File: config.mk
export PLATFORM = asap7
export DESIGN_NAME = rotor_stack_stepper
export DESIGN_NICKNAME = d
export VERILOG_FILES = /design/src/rtl/rotor_stack_stepper.sv
export SDC_FILE = /design/constraint.sdc
export NUM_CORES = 1
export LEC_CHECK = 0
export ABC_AREA = 1
export BUFFER_PORTS_ARGS = -buffer_cell BUFx2_ASAP7_75t_R
export CAP_MARGIN = 25
export CORE_MARGIN = 1
export CORE_UTILIZATION = 40
export CORNER = BC
export DETAILED_ROUTE_END_ITERATION = 7
export PLACE_DENSITY = 0.61
export SETUP_SLACK_MARGIN = 40.0
export SYNTH_ARGS = -nofsm -noshare
export SYNTH_HDL_FRONTEND = slang
export SYNTH_SLANG_ARGS = --single-unit
File: constraint.sdc
# times in ps, capacitances in fF
create_clock -name clk -period 410 [get_ports clk]
set_input_delay 123 -clock clk [delete_from_list [all_inputs] [get_ports clk]]
set_output_delay 123 -clock clk [all_outputs]
set_load 1 [all_outputs]
File: src/rtl/rotor_stack_stepper.sv
// rotor_stack_stepper
//   Keeps the position and notch of every rotor in a NUM_ROTORI-deep stack.
//   On each accepted key press the stack advances once, with the classic
//   carry and double-step rules. Initial positions and notches are loaded
//   one rotor at a time through a write port.
// Ports
//   clk, rst                       clock (rising edge), async active-high reset
//   scrie_in                       load strobe for one rotor
//   index_rotor_in                 rotor to load
//   pozitie_initiala_in            position to load
//   crestatura_in                  notch to load
//   pas_in                         step request (one key press)
//   pozitii_out                    rotor i at [i*POS_W +: POS_W]
//   ocupat_out                     high while a step is being computed
//   pas_gata_out                   1-cycle pulse: new positions are valid
//   eroare_out                     1-cycle pulse: load was rejected
module rotor_stack_stepper #(
    parameter int NUM_ROTORI = 3,
    parameter int ALFABET    = 26,
    localparam int POS_W     = $clog2(ALFABET),
    localparam int SEL_W     = (NUM_ROTORI > 1) ? $clog2(NUM_ROTORI) : 1
) (
    input  logic                        clk,
    input  logic                        rst,
    input  logic                        scrie_in,
    input  logic [SEL_W-1:0]            index_rotor_in,
    input  logic [POS_W-1:0]            pozitie_initiala_in,
    input  logic [POS_W-1:0]            crestatura_in,
    input  logic                        pas_in,
    output logic [NUM_ROTORI*POS_W-1:0] pozitii_out,
    output logic                        ocupat_out,
    output logic                        pas_gata_out,
    output logic                        eroare_out
);

    typedef enum logic {INACTIV = 1'b0, CALCUL = 1'b1} stare_t;

    localparam logic [POS_W-1:0] ULTIM = POS_W'(ALFABET - 1);

    stare_t                               stare_q, stare_d;
    logic [NUM_ROTORI-1:0][POS_W-1:0]     poz_q, poz_d;
    logic [NUM_ROTORI-1:0][POS_W-1:0]     notch_q, notch_d;
    logic [NUM_ROTORI-1:0][POS_W-1:0]     poz_pas;
    logic [NUM_ROTORI-1:0]                avans;
    logic                                 gata_q, gata_d;
    logic                                 err_q, err_d;
    logic                                 load_ok;

    // Per-rotor advance decision, taken from the positions held when the
    // step is committed (the CALCUL cycle).
    for (genvar g = 0; g < NUM_ROTORI; g++) begin : g_rotor
        if (g == 0) begin : g_rapid
            assign avans[g] = 1'b1;
        end else if (g < NUM_ROTORI - 1) begin : g_mijloc
            // Middle rotors also advance when sitting on their own notch
            // (double step).
            assign avans[g] = (poz_q[g-1] == notch_q[g-1]) || (poz_q[g] == notch_q[g]);
        end else begin : g_lent
            assign avans[g] = (poz_q[g-1] == notch_q[g-1]);
        end
        assign poz_pas[g] = !avans[g]          ? poz_q[g]
                          : (poz_q[g] == ULTIM) ? '0
                          :                       poz_q[g] + 1'b1;
    end

    assign load_ok = (int'(index_rotor_in) < NUM_ROTORI)
                  && (int'(pozitie_initiala_in) < ALFABET)
                  && (int'(crestatura_in) < ALFABET);

    always_comb begin
        stare_d = stare_q;
        poz_d   = poz_q;
        notch_d = notch_q;
        gata_d  = 1'b0;
        err_d   = 1'b0;
        case (stare_q)
            INACTIV: begin
                // A load wins over a simultaneous step request; the step is dropped.
                if (scrie_in) begin
                    if (load_ok) begin
                        for (int i = 0; i < NUM_ROTORI; i++) begin
                            if (int'(index_rotor_in) == i) begin
                                poz_d[i]   = pozitie_initiala_in;
                                notch_d[i] = crestatura_in;
                            end
                        end
                    end else begin
                        err_d = 1'b1;
                    end
                end else if (pas_in) begin
                    stare_d = CALCUL;
                end
            end
            CALCUL: begin
                poz_d   = poz_pas;
                gata_d  = 1'b1;
                stare_d = INACTIV;
                err_d   = scrie_in;
            end
            default: stare_d = INACTIV;
        endcase
    end

    always_ff @(posedge clk or posedge rst) begin
        if (rst) begin
            stare_q <= INACTIV;
            poz_q   <= '0;
            notch_q <= {NUM_ROTORI{ULTIM}};
            gata_q  <= 1'b0;
            err_q   <= 1'b0;
        end else begin
            stare_q <= stare_d;
            poz_q   <= poz_d;
            notch_q <= notch_d;
            gata_q  <= gata_d;
            err_q   <= err_d;
        end
    end

    assign pozitii_out  = poz_q;
    assign ocupat_out   = (stare_q == CALCUL);
    assign pas_gata_out = gata_q;
    assign eroare_out   = err_q;

endmodule
* Word-level counts from Yosys, hierarchy flattened
Index checks and enable logic that the tools add are counted.
Storage, ports and cells: register bits after elaboration 28, output and inout bits 18, word-level logic and storage cells 56
Cells by class: add/sub/neg operators 3, $lt $le $gt $ge 3, equal/unequal tests 14, muxes and demuxes 18, bitwise logic cells 1, reductions and logical operators 9
Operator list (count):
- $mux 5 | 8
- $mux 15 | 2
- $pmux 15 s2 | 1
- $reduce_and 4->1 | 4
- $add 5x1->5 const B | 3
- $eq 5x5->1 const B | 3
- $eq 5x5->1 | 2
- $lt 5x5->1 const B | 2
- $ne 2x2->1 const B | 5
- $mux 1 | 5
- $eq 2x2->1 const B | 2
- $ne 2x1->1 const B | 2
- $pmux 1 s2 | 2
- $reduce_and 3->1 | 1
- $logic_and 1x1->1 | 2
- $logic_not 2->1 | 1
- $lt 2x2->1 const B | 1
- $logic_or 1x1->1 | 1
- $not 1->1 | 1

* Depth between registers and ports, before layout
Gate-level depths: netlist of the first run.
depth after elaboration 6, depth in mapped cells 9, depth with buffers taken out 9

* Worst setup path after synthesis of the first run
Ideal clock, no wire load.
path type input port to flip-flop, start input pozitie_initiala_in[3], end register notch_q[5] (netlist name), library setup time 14.6 ps, arrival 229.7 ps, required time 395.4 ps, path slack 165.7 ps, stages on the path 7, buffers on the path 1, cells stage by stage NAND2x1 > NOR2x1 > NOR3x2 > NAND2x2 > BUFx6f > NAND2x1 > OA21x2
Between the ends: word-level cells in the longest chain between the ends 4
RTL lines:
- start: declaration | RTL line 27 | input logic [POS_W-1:0] pozitie_initiala_in,
- $lt 5x5->1 | RTL line 67 | && (int'(pozitie_initiala_in) < ALFABET)
- $logic_and 1x1->1 | RTL line 67
- $logic_and 1x1->1 | RTL line 68 | && (int'(crestatura_in) < ALFABET);
- $reduce_and 4->1 (no line)
- end signal: assignment | RTL line 108 | notch_q <= {NUM_ROTORI{ULTIM}};
- end signal: assignment | RTL line 114 | notch_q <= notch_d;
- end: declaration | RTL line 42 | logic [NUM_ROTORI-1:0][POS_W-1:0] notch_q, notch_d;
Every way passes these cells. A chain may end at the register's enable or synchronous reset.

* Worst setup path in the final report of the first run
start register poz_q, in the netlist pozitii_out[6], end output pozitii_out[6]
RTL lines:
- start: declaration | RTL line 41 | logic [NUM_ROTORI-1:0][POS_W-1:0] poz_q, poz_d;
- start signal: assignment | RTL line 113 | poz_q <= poz_d;
- end: declaration | RTL line 30 | output logic [NUM_ROTORI*POS_W-1:0] pozitii_out,
No word-level cell between the ends.

==> impl_metrics.toml, run 1 <==
[critical_path]
crit_buf_inv = 2
worst_setup_path_start_kind = "flop"
crit_required_ps = 287
path_delay_family = "flip-flops"
crit_path_max_fanout = 6
end_kind = "primary output"
worstPathCellList = "INVx1, BUFx2"
crit_slowest_cell = "DFFASRHQNx1"
max_stage_delay_ps = 68
path_class = "flop to primary output"
crit_arrival_ps = 150

[timing]
hold_viol = 0
setup_viol_count_final = 0
maxSlewViolCount = 0
finalCriticalPeriod_ps = 272.8
fin_worst_skew_ps = 3.344
fin_crit_sh_pct = 66.55
finalSetupTns_ps = 0
worstMarginPinSlew_ps = 161.9
max_slew_margin_pct = 49.40
rsz0062_at_grt = "false"
timing.fmax_mhz = 3665

[detailed_routing]
ant_nets = 0
wl_per_cell_um = 1.694
remaining_drc_errors = 0
wl_um = 615
viasPerCell = 5.766
via_count = 2093
drt-initial-drc-count = 37
firstDrtPassIters = 3

[synth]
ys_seq_elements = 28
syn_avg_cell_area_um2 = 0.1377
yosys_warnings = 1
syn_inst = 240
synth_area_um2 = 33.05
synth_cell_types = 32
yosysSeqAreaShare_pct = 32.11

[clock_network]
cts_setup_buffers = 0
hold_buffers = 0
clock-root-buffer = "BUFx2"
tritoncts = "built"
clockBufferDepth = 2
cts_max_level = 1
clkTransAtPathRegs_ps = 34
cts.sinks = 28
tritoncts.num_buffers = 3
clk_latency_ps = 38
ctsResizeCount = 0

[global_route]
grt_pass1_wl_um = 1018
grt_max_degree = 24
overflow = 0
first_global_vias = 2079
grtUsageTotal_pct = 6.445

[run]
cap_viol_max_count = 0

[placed_design]
io_buffer_count = 33
dp_hpwl_um = 500.7
gp_congestion = 0.5656

[power]
p_leak_nw = 18.95
powerDensity_nw_per_um2 = 13430
vdd_drop_max_v = 0.002438

[run_status]
status = "complete, no violations"

[die]
coreArea_um2 = 80.35
io_pins = 34
die-height_um = 11.09
start_util_pct = 41.14
die_width_um = 11.09
dieArea_um2 = 123.0
rows = 33

[final_layout]
layout_commonest_cell = "BUFx2"
area_growth_pct = 14.69
final_core_util_pct = 47.18
layout_common_cells = "BUFx2, NAND2x1, NOR2x1, DFFASRHQNx1, TIEHIx1"
seqCellArea_um2 = 10.61
fillCellCount = 468
diodes = 0
multi_input_area_um2 = 19.46
drive_gt1_share_pct = 29.63
fin_nets = 315

[worst_hold_path]
min_path_type = "flop to flop"
[metal layers]
layer  vias up  GRT usage, %  wire length (um)
M1         843             -                 -
M2        1144         15.43               265
M3          88         12.93               294
M4          18         1.840                40
M5           0         1.058                14
M6           0             0                 0
M7           -             0                 0
[Yosys cell counts (all sizes together)]
cell type / instances / area share, %
OA31: 1 / 0.66
AND4: 1 / 0.31
NAND3: 14 / 7.2
OAI22: 3 / 1.3
XNOR2: 5 / 2.5
OAI21: 23 / 8.1
BUF: 8 / 3.2
OA21: 9 / 2.8
AND3: 5 / 1.7
AOI22: 2 / 0.88
NOR3: 3 / 2.2
INV: 36 / 5.7
AND2: 2 / 0.53
NOR2: 32 / 8.6
XOR2: 8 / 3.9
OR4: 2 / 0.62
DFFASRHQN: 28 / 32
NAND2: 43 / 13
AOI21: 10 / 3.5
AO21: 4 / 1.1
TIEHI: 1 / 0.13
[through the flow]
step                hold slack, ps  worst slack, ps  power [W]  area (um^2)  instances
finish                       44.52            137.2  0.0005092        37.91        363
global route                 45.37            132.5  0.0005299        37.91        363
CTS                          44.01            136.8  0.0005131        37.91        363
detailed placement           48.58            132.9  0.0004743        37.69        360
global placement             48.35            135.3  0.0004728        37.69        360
floorplan                    46.75            165.7  0.0004415        34.23        267
[final timing paths]
kind	start	to	slack, ps	depth (start not counted)
hold reg to reg	ocupat_out	pas_gata_out	45	1
hold / removal	ocupat_out	pas_gata_out	45	1
max in group asynchronous	rst	pas_gata_out	226	3
min in group asynchronous	rst	pozitii_out[6]	119	2
setup reg to reg	ocupat_out	pozitii_out[5]	198	8
setup / recovery	pozitii_out[6]	pozitii_out[6]	137	2
[power breakdown]
group / internal [W] / switching (W) / total, W
Sequential: 0.000138 / 0.0000527 / 0.000191
Clock: 0.0000101 / 0.0000301 / 0.0000402
Combinational: 0.000130 / 0.000148 / 0.000278
[registers in the layout, indices dropped and copies added (netlist names)]
| register | flops |
|---|---|
| pas_gata_out | 1 |
| notch_q | 10 |
| pozitii_out | 15 |
| ocupat_out | 1 |
| eroare_out | 1 |
[cells by family (layout without fill, tap and decap cells)]
| group | after synthesis | count (layout) | share of synthesized area, % |
|---|---|---|---|
| AO/OA/AOI/OAI | 52 | 52 | 18.35 |
| XOR/XNOR | 13 | 13 | 6.352 |
| buffers and inverters | 44 | 74 | 8.866 |
| flip-flops | 28 | 28 | 32.11 |
| other | 1 | 28 | 0.1323 |
| AND/OR/NAND/NOR | 102 | 102 | 34.19 |
[worst reg2reg max path: stages, from the launching register on]
cell	delay (ps)
DFFASRHQNx1	50
BUFx3	36
AOI21x1	19
NAND2x1	16
INVx2	12
NAND3x2	17
NAND2x2	26
OAI21x1	14
NAND2x2	11
[area by class of cell]
type                    count  share of cell area, %
clock buffers               3                 0.5769
multi-input cells         167                  51.35
tie cells                  28                  3.231
repair buffers             35                  6.808
flip-flops and latches     28                  28.00
well taps                  66                  5.077
inverters                  36                  4.962
(Power assumes the default switching activity.)
==> run 2: changes to the inputs <==
==> constraint.sdc (replaced) <==
# times in ps, capacitances in fF
create_clock -name clk -period 260 [get_ports clk]
set_input_delay 78 -clock clk [delete_from_list [all_inputs] [get_ports clk]]
set_output_delay 78 -clock clk [all_outputs]
set_load 1 [all_outputs]
==> run 2 against run 1 <==
  * Utilization up 1.7 points
  * First-iteration DRC count is 11% higher
  * Power is 68% higher
  * Critical path type unchanged
  * Non-clock buffer count increased by 13
  * Critical path depth stayed put
  * Hold slack better by 0.31 ps
  * Clock-buffer cell count unchanged
  * Largest power group unchanged
  * Clock skew rose by 0.98 ps
  * Sequential cell count did not move
  * Cell area is 3.7% higher
==> impl_metrics.toml, run 2 (synthesized netlist as in run 1, its figures left out) <==
[run_status]
status = "complete, no violations"

[timing]
rsz0062_at_grt = "false"
worstMarginPinSlew_ps = 121.3
fin_worst_skew_ps = 4.328
finalCriticalPeriod_ps = 213.9
max_slew_margin_pct = 62.08
maxSlewViolCount = 0
setup_viol_count_final = 0
hold_viol = 0
timing.fmax_mhz = 4676
finalSetupTns_ps = 0
fin_crit_sh_pct = 82.26

[global_route]
first_global_vias = 2005
grt_pass1_wl_um = 1029
grt_max_degree = 17
grtUsageTotal_pct = 6.667
overflow = 0

[critical_path]
worst_setup_path_start_kind = "flop"
r2r_slack_ps = 55
crit_arrival_ps = 136
path_class = "flop to primary output"
max_stage_delay_ps = 53
crit_slowest_cell = "DFFASRHQNx1"
crit_path_max_fanout = 8
crit_buf_inv = 2
cp-startpoint = "ocupat_out"
worstPathCellList = "INVx2, BUFx2"
crit_required_ps = 182
end_kind = "primary output"
r2r_end = "pozitii_out[5]"
reg2regPathDepth = 9
timing.rr.start = "ocupat_out"
path_delay_family = "flip-flops"

[clock_network]
cts_max_level = 1
clkTransAtPathRegs_ps = 37
tritoncts = "built"
cts.sinks = 28
tritoncts.num_buffers = 3
clock-root-buffer = "BUFx2"
hold_buffers = 0
clk_latency_ps = 41
clockBufferDepth = 2

[detailed_routing]
wl_per_cell_um = 1.708
dr_wl_m3_um = 306
wl_um = 644
ant_nets = 0
wl_m4_um = 36
wl_m2_um = 288
via_count = 2239
firstDrtPassIters = 2
viasPerCell = 5.939
remaining_drc_errors = 0
drt-initial-drc-count = 41

[worst_hold_path]
min_to = "ocupat_out"
holdPathStages = 2
min_path_type = "input port to flop"
hp-start = "pas_in"

[die]
die_width_um = 11.09
die-height_um = 11.09
dieArea_um2 = 123.0
rows = 33
start_util_pct = 41.14
coreArea_um2 = 80.35
io_pins = 34

[final_layout]
layout_commonest_cell = "BUFx2"
diodes = 0
multi_input_area_um2 = 19.46
final_core_util_pct = 48.90
fin_nets = 328
final_cells = 377
post-route-cell-area_um2 = 39.29
seqCellArea_um2 = 10.61
drive_gt1_share_pct = 32.80
area_growth_pct = 18.88
fillCellCount = 446
layout_common_cells = "BUFx2, NAND2x1, NOR2x1, DFFASRHQNx1, TIEHIx1"
largest_reg_flops = 15

[run]
cap_viol_max_count = 0

[placed_design]
place_inst = 361
place_area_um2 = 37.84
dp_hpwl_um = 510
gp_congestion = 0.5620
io_buffer_count = 33

[power]
vdd_drop_max_v = 0.004484
powerDensity_nw_per_um2 = 21810
p_leak_nw = 20.32
-- run 2: cell types whose count changed in the layout (fill, tap and decap cells not counted), sizes merged --
cell and change:
BUF +13, INV +1
-- run 2: worst max path at each step --
| stage | endpoint | slack [ps] | cells past startpoint |
|---|---|---|---|
| CTS | pozitii_out[9] | 42 | 2 |
| global placement | pozitii_out[4] | 31 | 7 |
| detailed placement | pozitii_out[4] | 28 | 7 |
| global route | pozitii_out[2] | 41 | 2 |
| floorplan | notch_q[5] | 61 | 7 |
| finish | ocupat_out | 46 | 2 |
-- run 2: layout make-up --
type | instances | share of cell area [%]
flip-flops and latches | 28 | 27.01
multi-input cells | 167 | 49.54
inverters | 36 | 4.787
clock buffers | 3 | 0.5566
tie cells | 28 | 3.117
well taps | 66 | 4.898
clock inverters | 1 | 0.1855
repair buffers | 48 | 9.907
-- run 2: what timing repair did --
action | in CTS | in global routing
endpoints found under the setup margin | 6 | 3
setup buffers | 7 | 5
cloned | 0 | 0
resized for setup | 0 | 0
-- run 2: power by group --
group / internal [W] / switching [W]
clock network: 0.0000184 / 0.0000544
logic: 0.000242 / 0.000273
registers: 0.000217 / 0.0000521
total: 0.000478 / 0.000379
-- run 2: per-layer routing --
layer | GRT usage [%] | share of wire, % | up-vias
M7 | 0 | 0 | -
M6 | 0 | 0 | 0
M5 | 1.126 | 1.9 | 0
M4 | 1.380 | 5.6 | 19
M3 | 12.83 | 48 | 102
M2 | 17.04 | 45 | 1248
M1 | - | - | 870
-- run 2: through the flow --
step	total power (W)	worst slack [ps]	hold WS [ps]
after floorplan	0.0006963	60.69	46.75
after global placement	0.0007455	30.61	49.35
after detailed placement	0.0007476	28.36	49.73
after CTS	0.0008453	42.37	44.54
after global routing	0.0008905	41.28	42.81
final	0.0008569	46.12	44.83
==> run 3: changes to the inputs <==
==> constraint.sdc (replaced) <==
# times in ps, capacitances in fF
create_clock -name clk -period 200 [get_ports clk]
set_input_delay 60 -clock clk [delete_from_list [all_inputs] [get_ports clk]]
set_output_delay 60 -clock clk [all_outputs]
set_load 1 [all_outputs]
==> run 3 against run 2 <==
  * Global-route usage increased by 0.65 points
  * Sequential cell count unchanged
  * Die area unchanged
  * Critical path type unchanged
  * Critical endpoint unchanged
  * Largest power group unchanged
==> impl_metrics.toml, run 3 (synthesized netlist as in run 1, its figures left out) <==
[global_route]
grt_max_degree = 29
overflow = 0
first_global_vias = 2442
grt_pass1_wl_um = 1163
grtUsageTotal_pct = 7.316

[die]
rows = 33
die-height_um = 11.09
coreArea_um2 = 80.35
start_util_pct = 41.14
die_width_um = 11.09
dieArea_um2 = 123.0
io_pins = 34

[critical_path]
worst_setup_path_start_kind = "flop"
path_class = "flop to primary output"
timing.rr.start = "pozitii_out[8]"
crit_buf_inv = 3
endpoint = "ocupat_out"
crit_path_max_fanout = 2
worst-path-stages = 3
crit_arrival_ps = 129
worstPathCellList = "BUFx3, INVx5, BUFx6f"
r2r_end = "pozitii_out[7]"
crit_required_ps = 140
crit_slowest_cell = "DFFASRHQNx1"
reg2regPathDepth = 8
path_delay_family = "flip-flops"
cp-startpoint = "ocupat_out"
max_stage_delay_ps = 52
end_kind = "primary output"
r2r_slack_ps = 18

[detailed_routing]
firstDrtPassIters = 3
wl_um = 698
via_count = 2452
wl_per_cell_um = 1.601
drt-initial-drc-count = 35
ant_nets = 0
viasPerCell = 5.624
remaining_drc_errors = 0

[timing]
fin_worst_skew_ps = 5.074
whs_ps = 26.74
rsz0062_at_grt = "true"
finalSetupTns_ps = 0
max_slew_margin_pct = 86.24
timing.fmax_mhz = 5294
hold_viol = 0
setup_viol_count_final = 0
worstMarginPinSlew_ps = 44.02
finalCriticalPeriod_ps = 188.9
fin_crit_sh_pct = 94.44
maxSlewViolCount = 0

[run_status]
status = "complete, no violations"

[power]
seqPwrFrac_pct = 24.5
vdd_drop_max_v = 0.006743
sw_frac_of_total_pct = 41.07
powerDensity_nw_per_um2 = 28960
p_clk_share_pct = 7.9
p_sw_w = 0.0005679
internal_power_w = 0.0008149
p_leak_nw = 28.90
combinationalPowerShare_pct = 67.6
finalPower_w = 0.001383

[final_layout]
seqCellArea_um2 = 10.61
drive_gt1_share_pct = 51.89
fillCellCount = 458
fin_nets = 387
layout_common_cells = "BUFx3, DFFASRHQNx1, TIEHIx1, NOR2x1"
final_core_util_pct = 59.43
area_growth_pct = 44.46
multi_input_area_um2 = 21.45
largest_reg_flops = 15
layout_commonest_cell = "BUFx3"
diodes = 0

[placed_design]
dp_hpwl_um = 524.1
gp_congestion = 0.5509
io_buffer_count = 33

[run]
cap_viol_max_count = 0

[clock_network]
cts_max_level = 1
tritoncts = "built"
clock-root-buffer = "BUFx2"
tritoncts.num_buffers = 3
cts.sinks = 28
clkTransAtPathRegs_ps = 35
clk_latency_ps = 40
clockBufferDepth = 2

[worst_hold_path]
min_path_type = "input port to flop"
## run 3: worst min path at each step
stage	start	end	slack (ps)	depth (start not counted)
after floorplan	notch_q[6]	notch_q[6]	47	2
after global routing	pas_in	ocupat_out	26	2
final	pas_in	ocupat_out	27	2
after global placement	notch_q[6]	notch_q[6]	49	2
after detailed placement	notch_q[6]	notch_q[6]	48	2
after CTS	pas_in	ocupat_out	27	2
## run 3: metrics by stage
stage / worst slack, ps / std cells / instance area (um^2)
floorplan: 21.38 / 267 / 34.85
global placement: 0.4414 / 384 / 40.52
detailed placement: -1.142 / 384 / 40.52
CTS: 10.86 / 430 / 47.01
global route: 7.475 / 436 / 47.75
finish: 11.12 / 436 / 47.75
## run 3: timing repair
action | CTS | global route
setup buffers | 41 | 6
setup endpoints to repair | 43 | 38
hold buffers | 0 | 0
pin swaps | 20 | 16
gates cloned | 1 | 0
resized for setup | 50 | 8
## run 3: layout make-up
type                       instances  share of cell area, %
tap                               66                  4.031
clock buffer                       4                 0.8244
tie                               28                  2.565
inverter                          36                  4.275
multi-input combinational        168                  44.92
sequential                        28                  22.23
timing repair buffer             106                  21.16
## run 3: routing by layer
layer | wire length [um] | up-vias | global-route usage, % | part of all wire, %
M7 | 0 | - | 0 | 0
M2 | 281 | 1363 | 16.96 | 40
M4 | 43 | 16 | 1.544 | 6.2
M3 | 361 | 88 | 15.48 | 52
M1 | - | 985 | - | -
M5 | 12 | 0 | 1.297 | 1.7
M6 | 0 | 0 | 0 | 0
## run 3: worst register-to-register path: cells and delay by family, from the launching register on
kind          cells  stage delay [ps]
buf+inv           1               21
flops             1               58
simple gates      7               91
## run 3: power groups by stage
stage,Clock [W],Sequential (W),Combinational (W)
2_1_floorplan,0,0.000352,0.000556
3_3_place_gp,0,0.000389,0.000612
3_5_place_dp,0,0.000389,0.000614
4_1_cts,0.000110,0.000340,0.000904
5_1_grt,0.000115,0.000343,0.000973
6_report,0.000110,0.000339,0.000935
